===== src/rtl/arith_pkg.sv =====
// Shared arithmetic-library definitions: datapath width and the serial
// subtractor's FSM encoding.
package arith_pkg;

    localparam int unsigned NIBBLES = 4;
    localparam int unsigned WIDTH   = 16;

    typedef enum logic [1:0] {
        IDLE,
        RUN,
        DONE
    } sub_state_t;

endpackage


===== src/rtl/nibble_serial_subtractor_cra.sv =====
// 4-bit ripple-carry adder slice from the arithmetic library.
module CRA (
    input  logic [3:0] a,
    input  logic [3:0] b,
    input  logic       cin,
    output logic [3:0] sum,
    output logic       cout
);

    logic [4:0] carry;

    always_comb begin
        carry    = '0;
        sum      = '0;
        carry[0] = cin;
        for (int unsigned i = 0; i < 4; i++) begin
            sum[i]       = a[i] ^ b[i] ^ carry[i];
            carry[i + 1] = (a[i] & b[i]) | (carry[i] & (a[i] ^ b[i]));
        end
        cout = carry[4];
    end

endmodule


===== src/rtl/nibble_serial_subtractor.sv =====
// 16-bit subtractor D = A - B - bin, one nibble per cycle through a single
// CRA slice, with valid/ready handshakes and borrow/overflow/zero flags.
module nibble_serial_subtractor
    import arith_pkg::*;
(
    input  logic             Clk,
    input  logic             Reset,
    input  logic             in_valid,
    output logic             in_ready,
    input  logic [WIDTH-1:0] A,
    input  logic [WIDTH-1:0] B,
    input  logic             bin,
    output logic             out_valid,
    input  logic             out_ready,
    output logic [WIDTH-1:0] D,
    output logic             bout,
    output logic             V,
    output logic             Z
);

    sub_state_t       state;
    sub_state_t       state_next;
    logic [1:0]       nib;
    logic             c;
    logic [WIDTH-1:0] a_reg;
    logic [WIDTH-1:0] b_reg;
    logic [3:0]       a_nib;
    logic [3:0]       b_nib;
    logic [3:0]       sum_nib;
    logic             carry_out;
    logic [3:0]       d_we;
    logic             accept;
    logic             last_nib;

    assign accept   = in_valid && (state == IDLE);
    assign last_nib = (nib == 2'd3);

    // Subtraction as A + ~B + ~bin, one nibble at a time.
    always_comb begin
        a_nib = a_reg[{nib, 2'b00} +: 4];
        b_nib = ~b_reg[{nib, 2'b00} +: 4];
    end

    CRA u_slice (
        .a    (a_nib),
        .b    (b_nib),
        .cin  (c),
        .sum  (sum_nib),
        .cout (carry_out)
    );

    always_comb begin
        d_we = '0;
        if (state == RUN) begin
            d_we[nib] = 1'b1;
        end
    end

    always_ff @(posedge Clk or posedge Reset) begin
        if (Reset) begin
            state <= IDLE;
        end else begin
            state <= state_next;
        end
    end

    always_comb begin
        state_next = state;
        case (state)
            IDLE:    if (in_valid) state_next = RUN;
            RUN:     if (last_nib) state_next = DONE;
            DONE:    if (out_ready) state_next = IDLE;
            default: state_next = IDLE;
        endcase
    end

    always_comb begin
        in_ready  = (state == IDLE);
        out_valid = (state == DONE);
    end

    always_ff @(posedge Clk or posedge Reset) begin
        if (Reset) begin
            nib   <= '0;
            c     <= 1'b0;
            a_reg <= '0;
            b_reg <= '0;
            D     <= '0;
            bout  <= 1'b0;
            V     <= 1'b0;
            Z     <= 1'b0;
        end else if (accept) begin
            a_reg <= A;
            b_reg <= B;
            c     <= ~bin;
            nib   <= '0;
        end else if (state == RUN) begin
            c   <= carry_out;
            nib <= nib + 2'd1;
            for (int unsigned i = 0; i < NIBBLES; i++) begin
                if (d_we[i]) begin
                    D[i*4 +: 4] <= sum_nib;
                end
            end
            // Top nibble is still in flight, so flags use sum_nib directly.
            if (last_nib) begin
                bout <= ~carry_out;
                V    <= (a_reg[WIDTH-1] ^ b_reg[WIDTH-1]) & (sum_nib[3] ^ a_reg[WIDTH-1]);
                Z    <= ~|{sum_nib, D[11:0]};
            end
        end
    end

endmodule


===== config.mk =====
export PLATFORM = ihp-sg13g2
export DESIGN_NAME = nibble_serial_subtractor
export DESIGN_NICKNAME = d
export VERILOG_FILES = /design/src/rtl/arith_pkg.sv /design/src/rtl/nibble_serial_subtractor_cra.sv /design/src/rtl/nibble_serial_subtractor.sv
export SDC_FILE = /design/constraint.sdc
export NUM_CORES = 1
export LEC_CHECK = 0
export BUFFER_PORTS_ARGS = -buffer_cell sg13g2_buf_2
export CORE_MARGIN = 20
export CORE_UTILIZATION = 59
export CTS_CLUSTER_SIZE = 6
export DETAILED_ROUTE_END_ITERATION = 12
export GPL_ROUTABILITY_DRIVEN = 1
export PLACE_DENSITY = 0.85
export SLEW_MARGIN = 40
export SYNTH_ARGS = -nofsm -noshare
export SYNTH_HDL_FRONTEND = slang
export SYNTH_SLANG_ARGS = --single-unit

===== constraint.sdc =====
create_clock -name Clk -period 4.5 [get_ports Clk]
set_clock_uncertainty 0.15 [all_clocks]
set_input_delay 0.9 -clock Clk [delete_from_list [all_inputs] [get_ports Clk]]
set_output_delay 0.9 -clock Clk [all_outputs]
set_load 0.01 [all_outputs]

# Yosys cells after proc, flatten, opt, wreduce, memory -nomap -nowiden
# Index checks and enable logic that the tools add are counted.
# W data, S select, Z words.
# word_totals
register_bits,56
output_inout_bits,21
word_cells,73
input_bits,37
# op_classes
shift,2
addsub,1
bitwise,27
n_mux,11
n_reduce_logical,12
order_cmp,2
n_eq_ne,6
# op_table
cell,count
$shiftx A16 B5 Y4,2
$reduce_and A3 Y1,6
$reduce_or A16 Y1,1
$mux W2,5
$xor A1 B1 Y1,10
$and A1 B1 Y1,9
$pmux W2 S3,1
$eq A2 B2 Y1 const B,2
$mux W4,1
$ne A2 B2 Y1 const B,2
$not A4 Y4,1
$or A1 B1 Y1,4
$lt A2 B3 Y1 const B,1
$mux W1,3
$not A1 Y1,3
$add A2 B1 Y2 const B,1
$demux W1 S2,1
$eq A2 B1 Y1 const B,1
$ge A2 B1 Y1 const B,1
$logic_and A1 B1 Y1,2
$logic_not A2 Y1,1
$ne A2 B1 Y1 const B,1
$reduce_bool A2 Y1,1
$logic_not A1 Y1,1

# Depth between registers and ports, before layout
# Gate-level depths: netlist of the first run.
# depth
depth_word,13
depth_mapped,9
mapped_depth_nobuf,7

# Modules after synthesis
# A second synthesis of the first run with hierarchy kept.
# unflattened
hier_cells,187
hier_area_um2,4717.4
# modules_own_cells
module,cells_per_inst,area_per_inst_um2,instances,seq_area_each_um2
nibble_serial_subtractor,165,4477.9,1,2743.4
CRA,22,239.5,1,0.0

# Least setup slack after synthesis of the first run
# No wires, ideal clock.
# synth_path
path_kind,in2reg
from,input in_valid
to,register a_reg[15]
setup_ps,122
required_ps,4228
slack_ps,2843
t_arrival_ps,1385
n_path_buf,1
path_stages,3
path_cell_list,nand2_1 -> buf_1 -> mux2_1
# synth_between
elab_chain_cells,1
# synth_lines
item,line,rtl
"start, declared",nibble_serial_subtractor.sv:8,"input logic in_valid,"
$logic_and A1 B1 Y1,nibble_serial_subtractor.sv:35,assign accept = in_valid && (state == IDLE);
"end signal, assigned",nibble_serial_subtractor.sv:86,a_reg <= '0;
"end signal, assigned",nibble_serial_subtractor.sv:93,a_reg <= A;
"end, declared",nibble_serial_subtractor.sv:25,logic [WIDTH-1:0] a_reg;
# No other way between the ends.
# A chain may end at the register's enable or synchronous reset.

# Worst setup path after layout of the first run
# layout_path
from,register nib[0]
to,register V
# layout_between
elab_chain_cells,12
elab_cells_between_ends,21
classes_between,eq/ne (1); shift (2); bitwise (17); reduce/logical (1)
# layout_lines
item,line,rtl
"start, declared",nibble_serial_subtractor.sv:23,logic [1:0] nib;
"start signal, assigned",nibble_serial_subtractor.sv:99,nib <= nib + 2'd1;
$shiftx A16 B5 Y4,nibble_serial_subtractor.sv:41,"b_nib = ~b_reg[{nib, 2'b00} +: 4];"
$not A4 Y4,nibble_serial_subtractor.sv:41,
$xor A1 B1 Y1,nibble_serial_subtractor_cra.sv:18,carry[i + 1] = (a[i] & b[i]) | (carry[i] & (a[i] ^ b[i]));
$and A1 B1 Y1,nibble_serial_subtractor_cra.sv:18,
$or A1 B1 Y1,nibble_serial_subtractor_cra.sv:18,
$and A1 B1 Y1,nibble_serial_subtractor_cra.sv:18,
$or A1 B1 Y1,nibble_serial_subtractor_cra.sv:18,
$and A1 B1 Y1,nibble_serial_subtractor_cra.sv:18,
$or A1 B1 Y1,nibble_serial_subtractor_cra.sv:18,
$xor A1 B1 Y1,nibble_serial_subtractor_cra.sv:17,sum[i] = a[i] ^ b[i] ^ carry[i];
$xor A1 B1 Y1,nibble_serial_subtractor.sv:108,V <= (a_reg[WIDTH-1] ^ b_reg[WIDTH-1]) & (sum_nib[3] ^ a_reg[WIDTH-1]);
$and A1 B1 Y1,nibble_serial_subtractor.sv:108,
"end signal, assigned",nibble_serial_subtractor.sv:108,
"end, declared",nibble_serial_subtractor.sv:17,"output logic V,"
# Several ways; a longest one is shown, not always the timed one.

==> impl_results.md, run 1 <==
* H-tree levels at 3
* Setup crit start kind: register
* Number of global-route vias before repair at 1900
* Hold buffers post-CTS at 0
* Setup_tns at 0 ps
* Antenna violations before repair at 0
* Synth Register Bits at 56
* Initial core utilization at 0.637
* # IOs at 58
* Critical path fanouts, max at 5
* Drt via density at 6.38
* # DRC at 0
* Largest net degree at the start of global routing at 9
* Root buf cell: buf_4
* Max-fanout violation count at 0
* Antenna Violating Nets Remaining at 0
* HP Class: reg2reg
* Status: finished clean
* Synthesis-to-finish area growth at 14.7%
* Die Y at 130 um
* Fill cell count at 305
* Largest area contributor in the netlist: dfrbpq_1
* Post-synth cell types at 27
* Wire length per cell at 28.8 um
* TritonCTS clock tree: done
* YS warnings at 1
* # clock sinks at 56
* Critical path's top delay family: compound AO/OA/AOI/OAI gates
* Avg Cell Area, Syn at 23.8 um2
* Max Root-Sink Buffers at 2
* Most frequent cells in the layout: buf_2 (57), dfrbpq_1 (56), mux2_1 (47), buf_1 (18), nand2_1 (13)
* Commonest non-fill, non-tap cell in the layout: buf_2
* Die X at 130 um
* DRT Pass-1 Iters at 4
* Sequential area share after synthesis at 0.580
* DP Wirelength at 6490 um
* R2R Setup Slk at 2460 ps
* Post-Syn Instances at 199
* GR Overflow Total at 0
* Mapped Nets at 236
* Postcts setup bufs at 0
* Starting DRT DRC Count at 50
* Final hold vios at 0
* Nets at 314
* CTS Buf Count at 9
* Total of max-cap violations at 0
* I/O Buffers at 57
* Ant. Diodes at 0
* Row cnt at 22
* Synth area leaders: dfrbpq_1 (58%), mux2_1 (18%), mux4_1 (6.4%)
* Final min period at 2040 ps
* CP max-delay cell: mux4_1
* Slew Limit Fails at 0
* Crit path kind: reg2reg
* N_taps at 0
* Via count at 1755
* Relative slew slack at 0.888
* Slew at the pin closest to its max-slew limit at 280 ps
* Core area at 7420 um2
* Fmax at 0.490 GHz
* Clk pin slew, worst setup/hold paths at 50 ps
* Post-CTS Resized at 0
* Unrepaired setup endpoints after global routing: false
* Worst path bufs/invs at 1
* GRT Total Usage at 0.0684
* Worst path required time at 4450 ps
* Mapped Area at 4730 um2
* Top-area cell type share of the netlist area at 0.580
* Share of cells above drive strength 1 at 0.240
* Sequence of cells on the critical path: buf_1 > mux4_1 > nand2b_1 > a221oi_1 > o21ai_1 > a221oi_1 > mux2_1 > o21ai_1
* CP peak stage delay at 310 ps
* Final Setup Violations at 0
* Die area at 16800 um2
* Tcrit/Tclk final at 0.454
* Crit end category: register
* GPL Wtd Cong at 0.529
* Post-Route WL at 7930 um
* First-pass GRT wire length at 12300 um
* Worst EP arrival at 1990 ps
* Skew-Pair Late Insertion Delay at 230 ps
==> final cells by class <==
cell class,count,area (um2),share of cell area
flip-flops and latches,56,2740,0.506
multi-input cells,127,1860,0.342
repair buffers,75,648,0.119
clock buffers,9,131,0.0241
inverters,8,43.5,0.00803
==> layer usage <==
| layer | global-route usage | up-vias | routed length [um] | share of wire |
|---|---|---|---|---|
| Metal1 | - | 917 | - | - |
| Metal2 | 0.165 | 806 | 4030 | 0.51 |
| Metal3 | 0.114 | 32 | 3770 | 0.48 |
| Metal4 | 0.000865 | 0 | 134 | 0.017 |
| Metal5 | 0 | - | 0 | 0 |
==> worst register-to-register path: stages, from the launching register on <==
cell      delay (ps)
dfrbpq_1         240
buf_1            220
mux4_1           310
nand2b_1         120
a221oi_1         200
o21ai_1          130
a221oi_1         240
mux2_1           210
o21ai_1           90
==> synth_stat cells <==
cell type,n
a21o_1,1
a21oi_1,4
a221oi_1,3
a22oi_1,1
and2_1,3
and3_1,1
buf_1,5
buf_2,1
buf_4,1
buf_8,1
dfrbpq_1,56
inv_1,8
mux2_1,47
mux4_1,8
nand2_1,13
nand2b_1,6
nand3_1,2
nand3b_1,1
nand4_1,1
nor2_1,6
nor2b_1,7
nor4_1,3
o21ai_1,9
or2_1,3
or4_1,2
xnor2_1,4
xor2_1,2
==> kinds of logic after synthesis <==
kind of cell | count (synthesis) | synth area share
flip-flops | 56 | 0.580
multiplexers | 55 | 0.245
AND/OR/NAND/NOR | 48 | 0.0902
AO/OA/AOI/OAI | 18 | 0.0391
buffers and inverters | 16 | 0.0269
XOR/XNOR | 6 | 0.0184
==> path summary, 6_finish.rpt <==
path                       cells after the start    from  endpoint
min reg2reg                                    2   D[15]     D[15]
min in group asynchronous                      2   Reset  a_reg[5]
max reg2reg                                    8  nib[0]         V
min                                            2   D[15]     D[15]
max                                            8  nib[0]         V
max in group asynchronous                      5   Reset     D[12]
==> per-stage QoR <==
step                      std cells   util  worst slack, ps  cell area, um2  hold slack (ps)
final                           275  0.730             2460            5420              142
after global routing            275  0.730             2340            5420              167
after CTS                       275  0.730             2480            5420              146
after detailed placement        266  0.713             2420            5290              131
after global placement          266  0.713             2470            5290              133
after floorplan                 199      -             2260            4730              137
Power of run 1 is not shown: default switching activity piles up to over one toggle a cycle in this logic, so the estimate is an artifact.
==> run 2: changes to the inputs <==
--- a/config.mk
+++ b/config.mk
@@ -5,13 +5,14 @@
 export SDC_FILE = /design/constraint.sdc
 export NUM_CORES = 1
 export LEC_CHECK = 0
+export ABC_AREA = 1
 export BUFFER_PORTS_ARGS = -buffer_cell sg13g2_buf_2
 export CORE_MARGIN = 20
-export CORE_UTILIZATION = 59
+export CORE_UTILIZATION = 55
 export CTS_CLUSTER_SIZE = 6
 export DETAILED_ROUTE_END_ITERATION = 12
 export GPL_ROUTABILITY_DRIVEN = 1
-export PLACE_DENSITY = 0.85
+export PLACE_DENSITY = 0.8
 export SLEW_MARGIN = 40
 export SYNTH_ARGS = -nofsm -noshare
 export SYNTH_HDL_FRONTEND = slang
==> constraint.sdc (replaced) <==
create_clock -name Clk -period 1.95 [get_ports Clk]
set_clock_uncertainty 0.15 [all_clocks]
set_input_delay 0.39 -clock Clk [delete_from_list [all_inputs] [get_ports Clk]]
set_output_delay 0.39 -clock Clk [all_outputs]
set_load 0.01 [all_outputs]
==> run 2 against run 1 <==
Effect of this change: flip-flop and latch count unchanged; sequential share of layout area decreased by 0.22 points; area after synthesis decreased by 0.15%; critical endpoint is now Z.
==> impl_results.md, run 2 <==
* Leading cell type by number of instances after synthesis: dfrbpq_1 (unchanged)
* Setup WS pre-CTS at 215 ps (was 2420 ps)
* Setup_tns at 0 ps (unchanged)
* Largest area contributor in the netlist: dfrbpq_1 (unchanged)
* Fill cell count at 388 (was 305)
* H-tree levels at 3 (unchanged)
* Critical path fanouts, max at 7 (was 5)
* Worst EP arrival at 1710 ps (was 1990 ps)
* R2R depth at 16 (was 8)
* Nets at 375 (was 314)
* Initial core utilization at 0.589 (was 0.637)
* Fmax at 0.568 GHz (was 0.490 GHz)
* Row cnt at 23 (was 22)
* # clock sinks at 56 (unchanged)
* Share of cells above drive strength 1 at 0.241 (was 0.240)
* Synth Register Bits at 56 (unchanged)
* GPL Wtd Cong at 0.504 (was 0.529)
* Via count at 1974 (was 1755)
* Slew at the pin closest to its max-slew limit at 299 ps (was 280 ps)
* Post-Syn Instances at 255 (was 199)
* TritonCTS clock tree: done (unchanged)
* Antenna violations before repair at 0 (unchanged)
* DP Wirelength at 6640 um (was 6490 um)
* Crit end category: register (unchanged)
* Antenna Violating Nets Remaining at 0 (unchanged)
* Tcrit/Tclk final at 0.902 (was 0.454)
* Slew Limit Fails at 0 (unchanged)
* Status: finished clean (unchanged)
* Largest net degree at the start of global routing at 9 (unchanged)
* Post-synth cell types at 24 (was 27)
* Drt via density at 5.88 (was 6.38)
* PnR worst setup slack at 190 ps (was 2460 ps)
* Relative slew slack at 0.881 (was 0.888)
* CTS Buf Count at 9 (unchanged)
* Fin util at 0.680 (was 0.730)
* # DRC at 0 (unchanged)
* Final min period at 1760 ps (was 2040 ps)
* First-pass GRT wire length at 12900 um (was 12300 um)
* Wire length per cell at 24.7 um (was 28.8 um)
* Worst setup endpoint: Z (was V)
* Synthesis-to-finish area growth at 15.4% (was 14.7%)
* Final instance area at 5450 um2 (was 5420 um2)
* R2R Setup Slk at 190 ps (was 2460 ps)
* Post-Route WL at 8310 um (was 7930 um)
* Worst path required time at 1900 ps (was 4450 ps)
* Postcts setup bufs at 0 (unchanged)
* Total of max-cap violations at 0 (unchanged)
* # IOs at 58 (unchanged)
* Hold buffers post-CTS at 0 (unchanged)
* Top-area cell type share of the netlist area at 0.581 (was 0.580)
* YS warnings at 1 (unchanged)
* Crit path kind: reg2reg (unchanged)
* Synth area leaders: dfrbpq_1 (58%), mux2_1 (12%), nand2_1 (5.8%) (was dfrbpq_1 (58%), mux2_1 (18%), mux4_1 (6.4%))
* R2R Path Start: nib[0] (unchanged)
* Ant. Diodes at 0 (unchanged)
* Mapped Area at 4720 um2 (was 4730 um2)
* Root buf cell: buf_4 (unchanged)
* Commonest cells post-synth: dfrbpq_1 (56), nand2_1 (38), mux2_1 (31) (was dfrbpq_1 (56), mux2_1 (47), nand2_1 (13))
* Mapped Nets at 292 (was 236)
* Most frequent cells in the layout: buf_2 (58), dfrbpq_1 (56), nand2_1 (38), mux2_1 (31), nor2_1 (26) (was buf_2 (57), dfrbpq_1 (56), mux2_1 (47), buf_1 (18), nand2_1 (13))
* Area after DPL at 5310 um2 (was 5290 um2)
* DRT Pass-1 Iters at 4 (unchanged)
* Max-fanout violation count at 0 (unchanged)
* N_taps at 0 (unchanged)
* Skew-Pair Late Insertion Delay at 240 ps (was 230 ps)
* Die X at 133 um (was 130 um)
* Sequential area share after synthesis at 0.581 (was 0.580)
* Die Y at 133 um (was 130 um)
* Core area at 8010 um2 (was 7420 um2)
* GRT Total Usage at 0.0669 (was 0.0684)
* Crit path from: nib[0] (unchanged)
* Post-CTS Resized at 0 (unchanged)
* Crit Reg-Reg Endpoint: Z (was V)
* I/O Buffers at 57 (unchanged)
* Die area at 17600 um2 (was 16800 um2)
* Unrepaired setup endpoints after global routing: false (unchanged)
* Most used DFF post-synth: dfrbpq_1 (unchanged)
* Max Root-Sink Buffers at 2 (unchanged)
* Starting DRT DRC Count at 113 (was 50)
* Setup crit start kind: register (unchanged)
* GR Overflow Total at 0 (unchanged)
* Final hold vios at 0 (unchanged)
* Avg Cell Area, Syn at 18.5 um2 (was 23.8 um2)
* Final Setup Violations at 0 (unchanged)
* Number of global-route vias before repair at 2024 (was 1900)
* Clk pin slew, worst setup/hold paths at 50 ps (about the same)
* Commonest non-fill, non-tap cell in the layout: buf_2 (unchanged)
* HP Class: reg2reg (unchanged)
[run 2: final cells by class]
| cell class | count | area [um2] | area share |
|---|---|---|---|
| Inverter | 24 | 136 | 0.0250 |
| Sequential cell | 56 | 2740 | 0.504 |
| Timing Repair Buffer | 78 | 671 | 0.123 |
| Multi-Input combinational cell | 169 | 1760 | 0.324 |
| Clock buffer | 9 | 131 | 0.0240 |
[run 2: kinds of logic (layout without fill, tap and decap cells)]
kind of cell              Yosys count  after routing  share of synthesized area
DFF                                56             56                      0.581
and+or+nand+nor                    97             97                      0.168
xor gates and xnor gates            5              5                     0.0154
AOI/OAI and AO/OA                  36             36                     0.0715
muxes                              31             31                      0.119
buffers and inverters              30            111                     0.0450
[run 2: through the flow]
| step | hold slack, ps | cells |
|---|---|---|
| finish | 151 | 336 |
| CTS | 150 | 336 |
| global route | 162 | 336 |
| detailed placement | 135 | 327 |
| floorplan | 119 | 255 |
| global placement | 137 | 327 |
[run 2: worst min-delay path by stage]
stage | startpoint | cells after the start | end | slack (ps)
floorplan | a_reg[0] | 2 | a_reg[0] | 120
global placement | V | 2 | V | 140
detailed placement | D[12] | 2 | D[12] | 130
CTS | D[12] | 2 | D[12] | 150
global route | B[10] | 2 | b_reg[10] | 160
finish | b_reg[5] | 2 | b_reg[5] | 150
[run 2: routing by layer]
layer / vias up / wire (um) / track usage
Metal1: 1048 / - / -
Metal2: 889 / 4340 / 0.168
Metal3: 37 / 3790 / 0.106
Metal4: 0 / 179 / 0.000804
Metal5: - / 0 / 0
[run 2: critical path, cell delays in order, from the launching register on]
cell,delay [ps]
dfrbpq_1,250
buf_1,160
inv_2,50
nand2_2,40
inv_2,80
nand2_1,50
o21ai_1,50
nor2_1,100
xnor2_1,130
nand2_1,90
nand2_2,50
nand2_2,80
nand2_2,50
nand2_2,70
nand2_2,70
nand3_1,90
o21ai_1,60
Power of run 2 is left out for the same reason.
==> run 3: changes to the inputs <==
--- a/config.mk
+++ b/config.mk
@@ -5,7 +5,7 @@
 export SDC_FILE = /design/constraint.sdc
 export NUM_CORES = 1
 export LEC_CHECK = 0
-export ABC_AREA = 1
+export ABC_AREA = 0
 export BUFFER_PORTS_ARGS = -buffer_cell sg13g2_buf_2
 export CORE_MARGIN = 20
 export CORE_UTILIZATION = 55
==> run 3 against run 2 <==
Effect of this change: sequential share of layout area shrank 0.10 points; first-iteration DRC count decreased by 30%; hold slack lost 12 ps; global-route usage is 0.41 points lower; fmax fell by 2.9%.
==> impl_results.md, run 3 (synthesis gave the netlist of run 1 again) <==
* Status: finished clean (unchanged)
* Root buf cell: buf_4 (unchanged)
* GPL Wtd Cong at 0.511 (was 0.504)
* Antenna violations before repair at 0 (unchanged)
* Crit Reg-Reg Endpoint: V (was Z)
* Critical path fanouts, max at 5 (was 7)
* Final min period at 1810 ps (was 1760 ps)
* Postcts setup bufs at 0 (unchanged)
* Metal2 Usage GRT at 0.156 (was 0.168)
* GR peak layer: Metal2 (unchanged)
* DRT Pass-1 Iters at 4 (unchanged)
* TritonCTS clock tree: done (unchanged)
* # IOs at 58 (unchanged)
* Fin util at 0.681 (was 0.680)
* Drt via density at 6.20 (was 5.88)
* Fmax at 0.552 GHz (was 0.568 GHz)
* Crit path from: nib[0] (unchanged)
* Post-Route WL at 7850 um (was 8310 um)
* Max-fanout violation count at 0 (unchanged)
* Largest net degree at the start of global routing at 9 (unchanged)
* Ant. Diodes at 0 (unchanged)
* Unrepaired setup endpoints after global routing: false (unchanged)
* Core area at 8010 um2 (unchanged)
* Die Y at 133 um (about the same)
* DP Wirelength at 6400 um (was 6640 um)
* # DRC at 0 (unchanged)
* R2R depth at 7 (was 16)
* CTS Buf Count at 9 (unchanged)
* Hold buffers post-CTS at 0 (unchanged)
* Worst setup endpoint: V (was Z)
* Slew Limit Fails at 0 (unchanged)
* Number of global-route vias before repair at 1810 (was 2024)
* Worst path required time at 1900 ps (about the same)
* N_taps at 0 (unchanged)
* I/O Buffers at 57 (unchanged)
* First-pass GRT wire length at 12000 um (was 12900 um)
* Most frequent cells in the layout: buf_2 (60), dfrbpq_1 (56), mux2_1 (47), buf_1 (19), nand2_1 (13) (was buf_2 (58), dfrbpq_1 (56), nand2_1 (38), mux2_1 (31), nor2_1 (26))
* GR Overflow Total at 0 (unchanged)
* # clock sinks at 56 (unchanged)
* Nets at 318 (was 375)
* Crit path kind: reg2reg (unchanged)
* Setup crit start kind: register (unchanged)
* R2R Path Start: nib[0] (unchanged)
* Share of cells above drive strength 1 at 0.247 (was 0.241)
* Via count at 1731 (was 1974)
* Final Setup Violations at 0 (unchanged)
* Row cnt at 23 (unchanged)
* Synthesis-to-finish area growth at 15.4% (about the same)
* Tcrit/Tclk final at 0.930 (was 0.902)
* Metal4 usage at 0.00107 (was 0.000804)
* Worst EP arrival at 1770 ps (was 1710 ps)
* Total of max-cap violations at 0 (unchanged)
* Setup_tns at 0 ps (unchanged)
* Relative slew slack at 0.886 (was 0.881)
* Setup WS pre-CTS at 158 ps (was 215 ps)
* Final hold vios at 0 (unchanged)
* Commonest non-fill, non-tap cell in the layout: buf_2 (unchanged)
* Worst hold margin at 139 ps (was 151 ps)
* Starting DRT DRC Count at 79 (was 113)
* Skew-Pair Late Insertion Delay at 230 ps (was 240 ps)
* Die area at 17600 um2 (about the same)
* H-tree levels at 3 (unchanged)
* Post-CTS Resized at 0 (unchanged)
* Max Root-Sink Buffers at 2 (unchanged)
* Slew at the pin closest to its max-slew limit at 285 ps (was 299 ps)
* Clk pin slew, worst setup/hold paths at 50 ps (about the same)
* Initial core utilization at 0.590 (was 0.589)
* R2R Setup Slk at 140 ps (was 190 ps)
* Die X at 133 um (about the same)
* Crit end category: register (unchanged)
* Antenna Violating Nets Remaining at 0 (unchanged)
* HP Class: reg2reg (unchanged)
* Wire length per cell at 28.1 um (was 24.7 um)
* GRT Total Usage at 0.0628 (was 0.0669)
* PnR worst setup slack at 137 ps (was 190 ps)
* Metal3 track demand over resource at 0.101 (was 0.106)
-- run 3: cell type report --
| type | instances | area (um2) |
|---|---|---|
| timing repair buffer | 79 | 682 |
| sequential | 56 | 2740 |
| fill | 383 | 2560 |
| inverter | 8 | 43.5 |
| multi-input combinational | 127 | 1860 |
| clock buffer | 9 | 131 |
-- run 3: through the flow --
step           instance area, um2  instances
6_report                     5460        279
2_1_floorplan                4730        199
5_1_grt                      5460        279
4_1_cts                      5460        279
3_5_place_dp                 5330        270
3_3_place_gp                 5330        270
-- run 3: per-layer routing --
layer / routed length (um) / part of all wire
Metal5: 28 / 0.0036
Metal4: 283 / 0.036
Metal2: 3860 / 0.49
Metal3: 3680 / 0.47
-- run 3: worst min path at each step --
stage / startpoint / endpoint / slack, ps / cells past startpoint
floorplan: Z / Z / 140 / 2
global placement: Z / Z / 120 / 2
detailed placement: D[15] / D[15] / 130 / 2
CTS: D[15] / D[15] / 140 / 2
global route: D[15] / D[15] / 150 / 2
finish: D[15] / D[15] / 140 / 2
-- run 3: worst max-delay path, cell delays in order (launching register included) --
cell,delay (ps)
dfrbpq_1,280
mux4_1,320
nand2b_1,120
a221oi_1,200
o21ai_1,120
a221oi_1,210
mux2_1,210
o21ai_1,80
Power of run 3 is left out for the same reason.
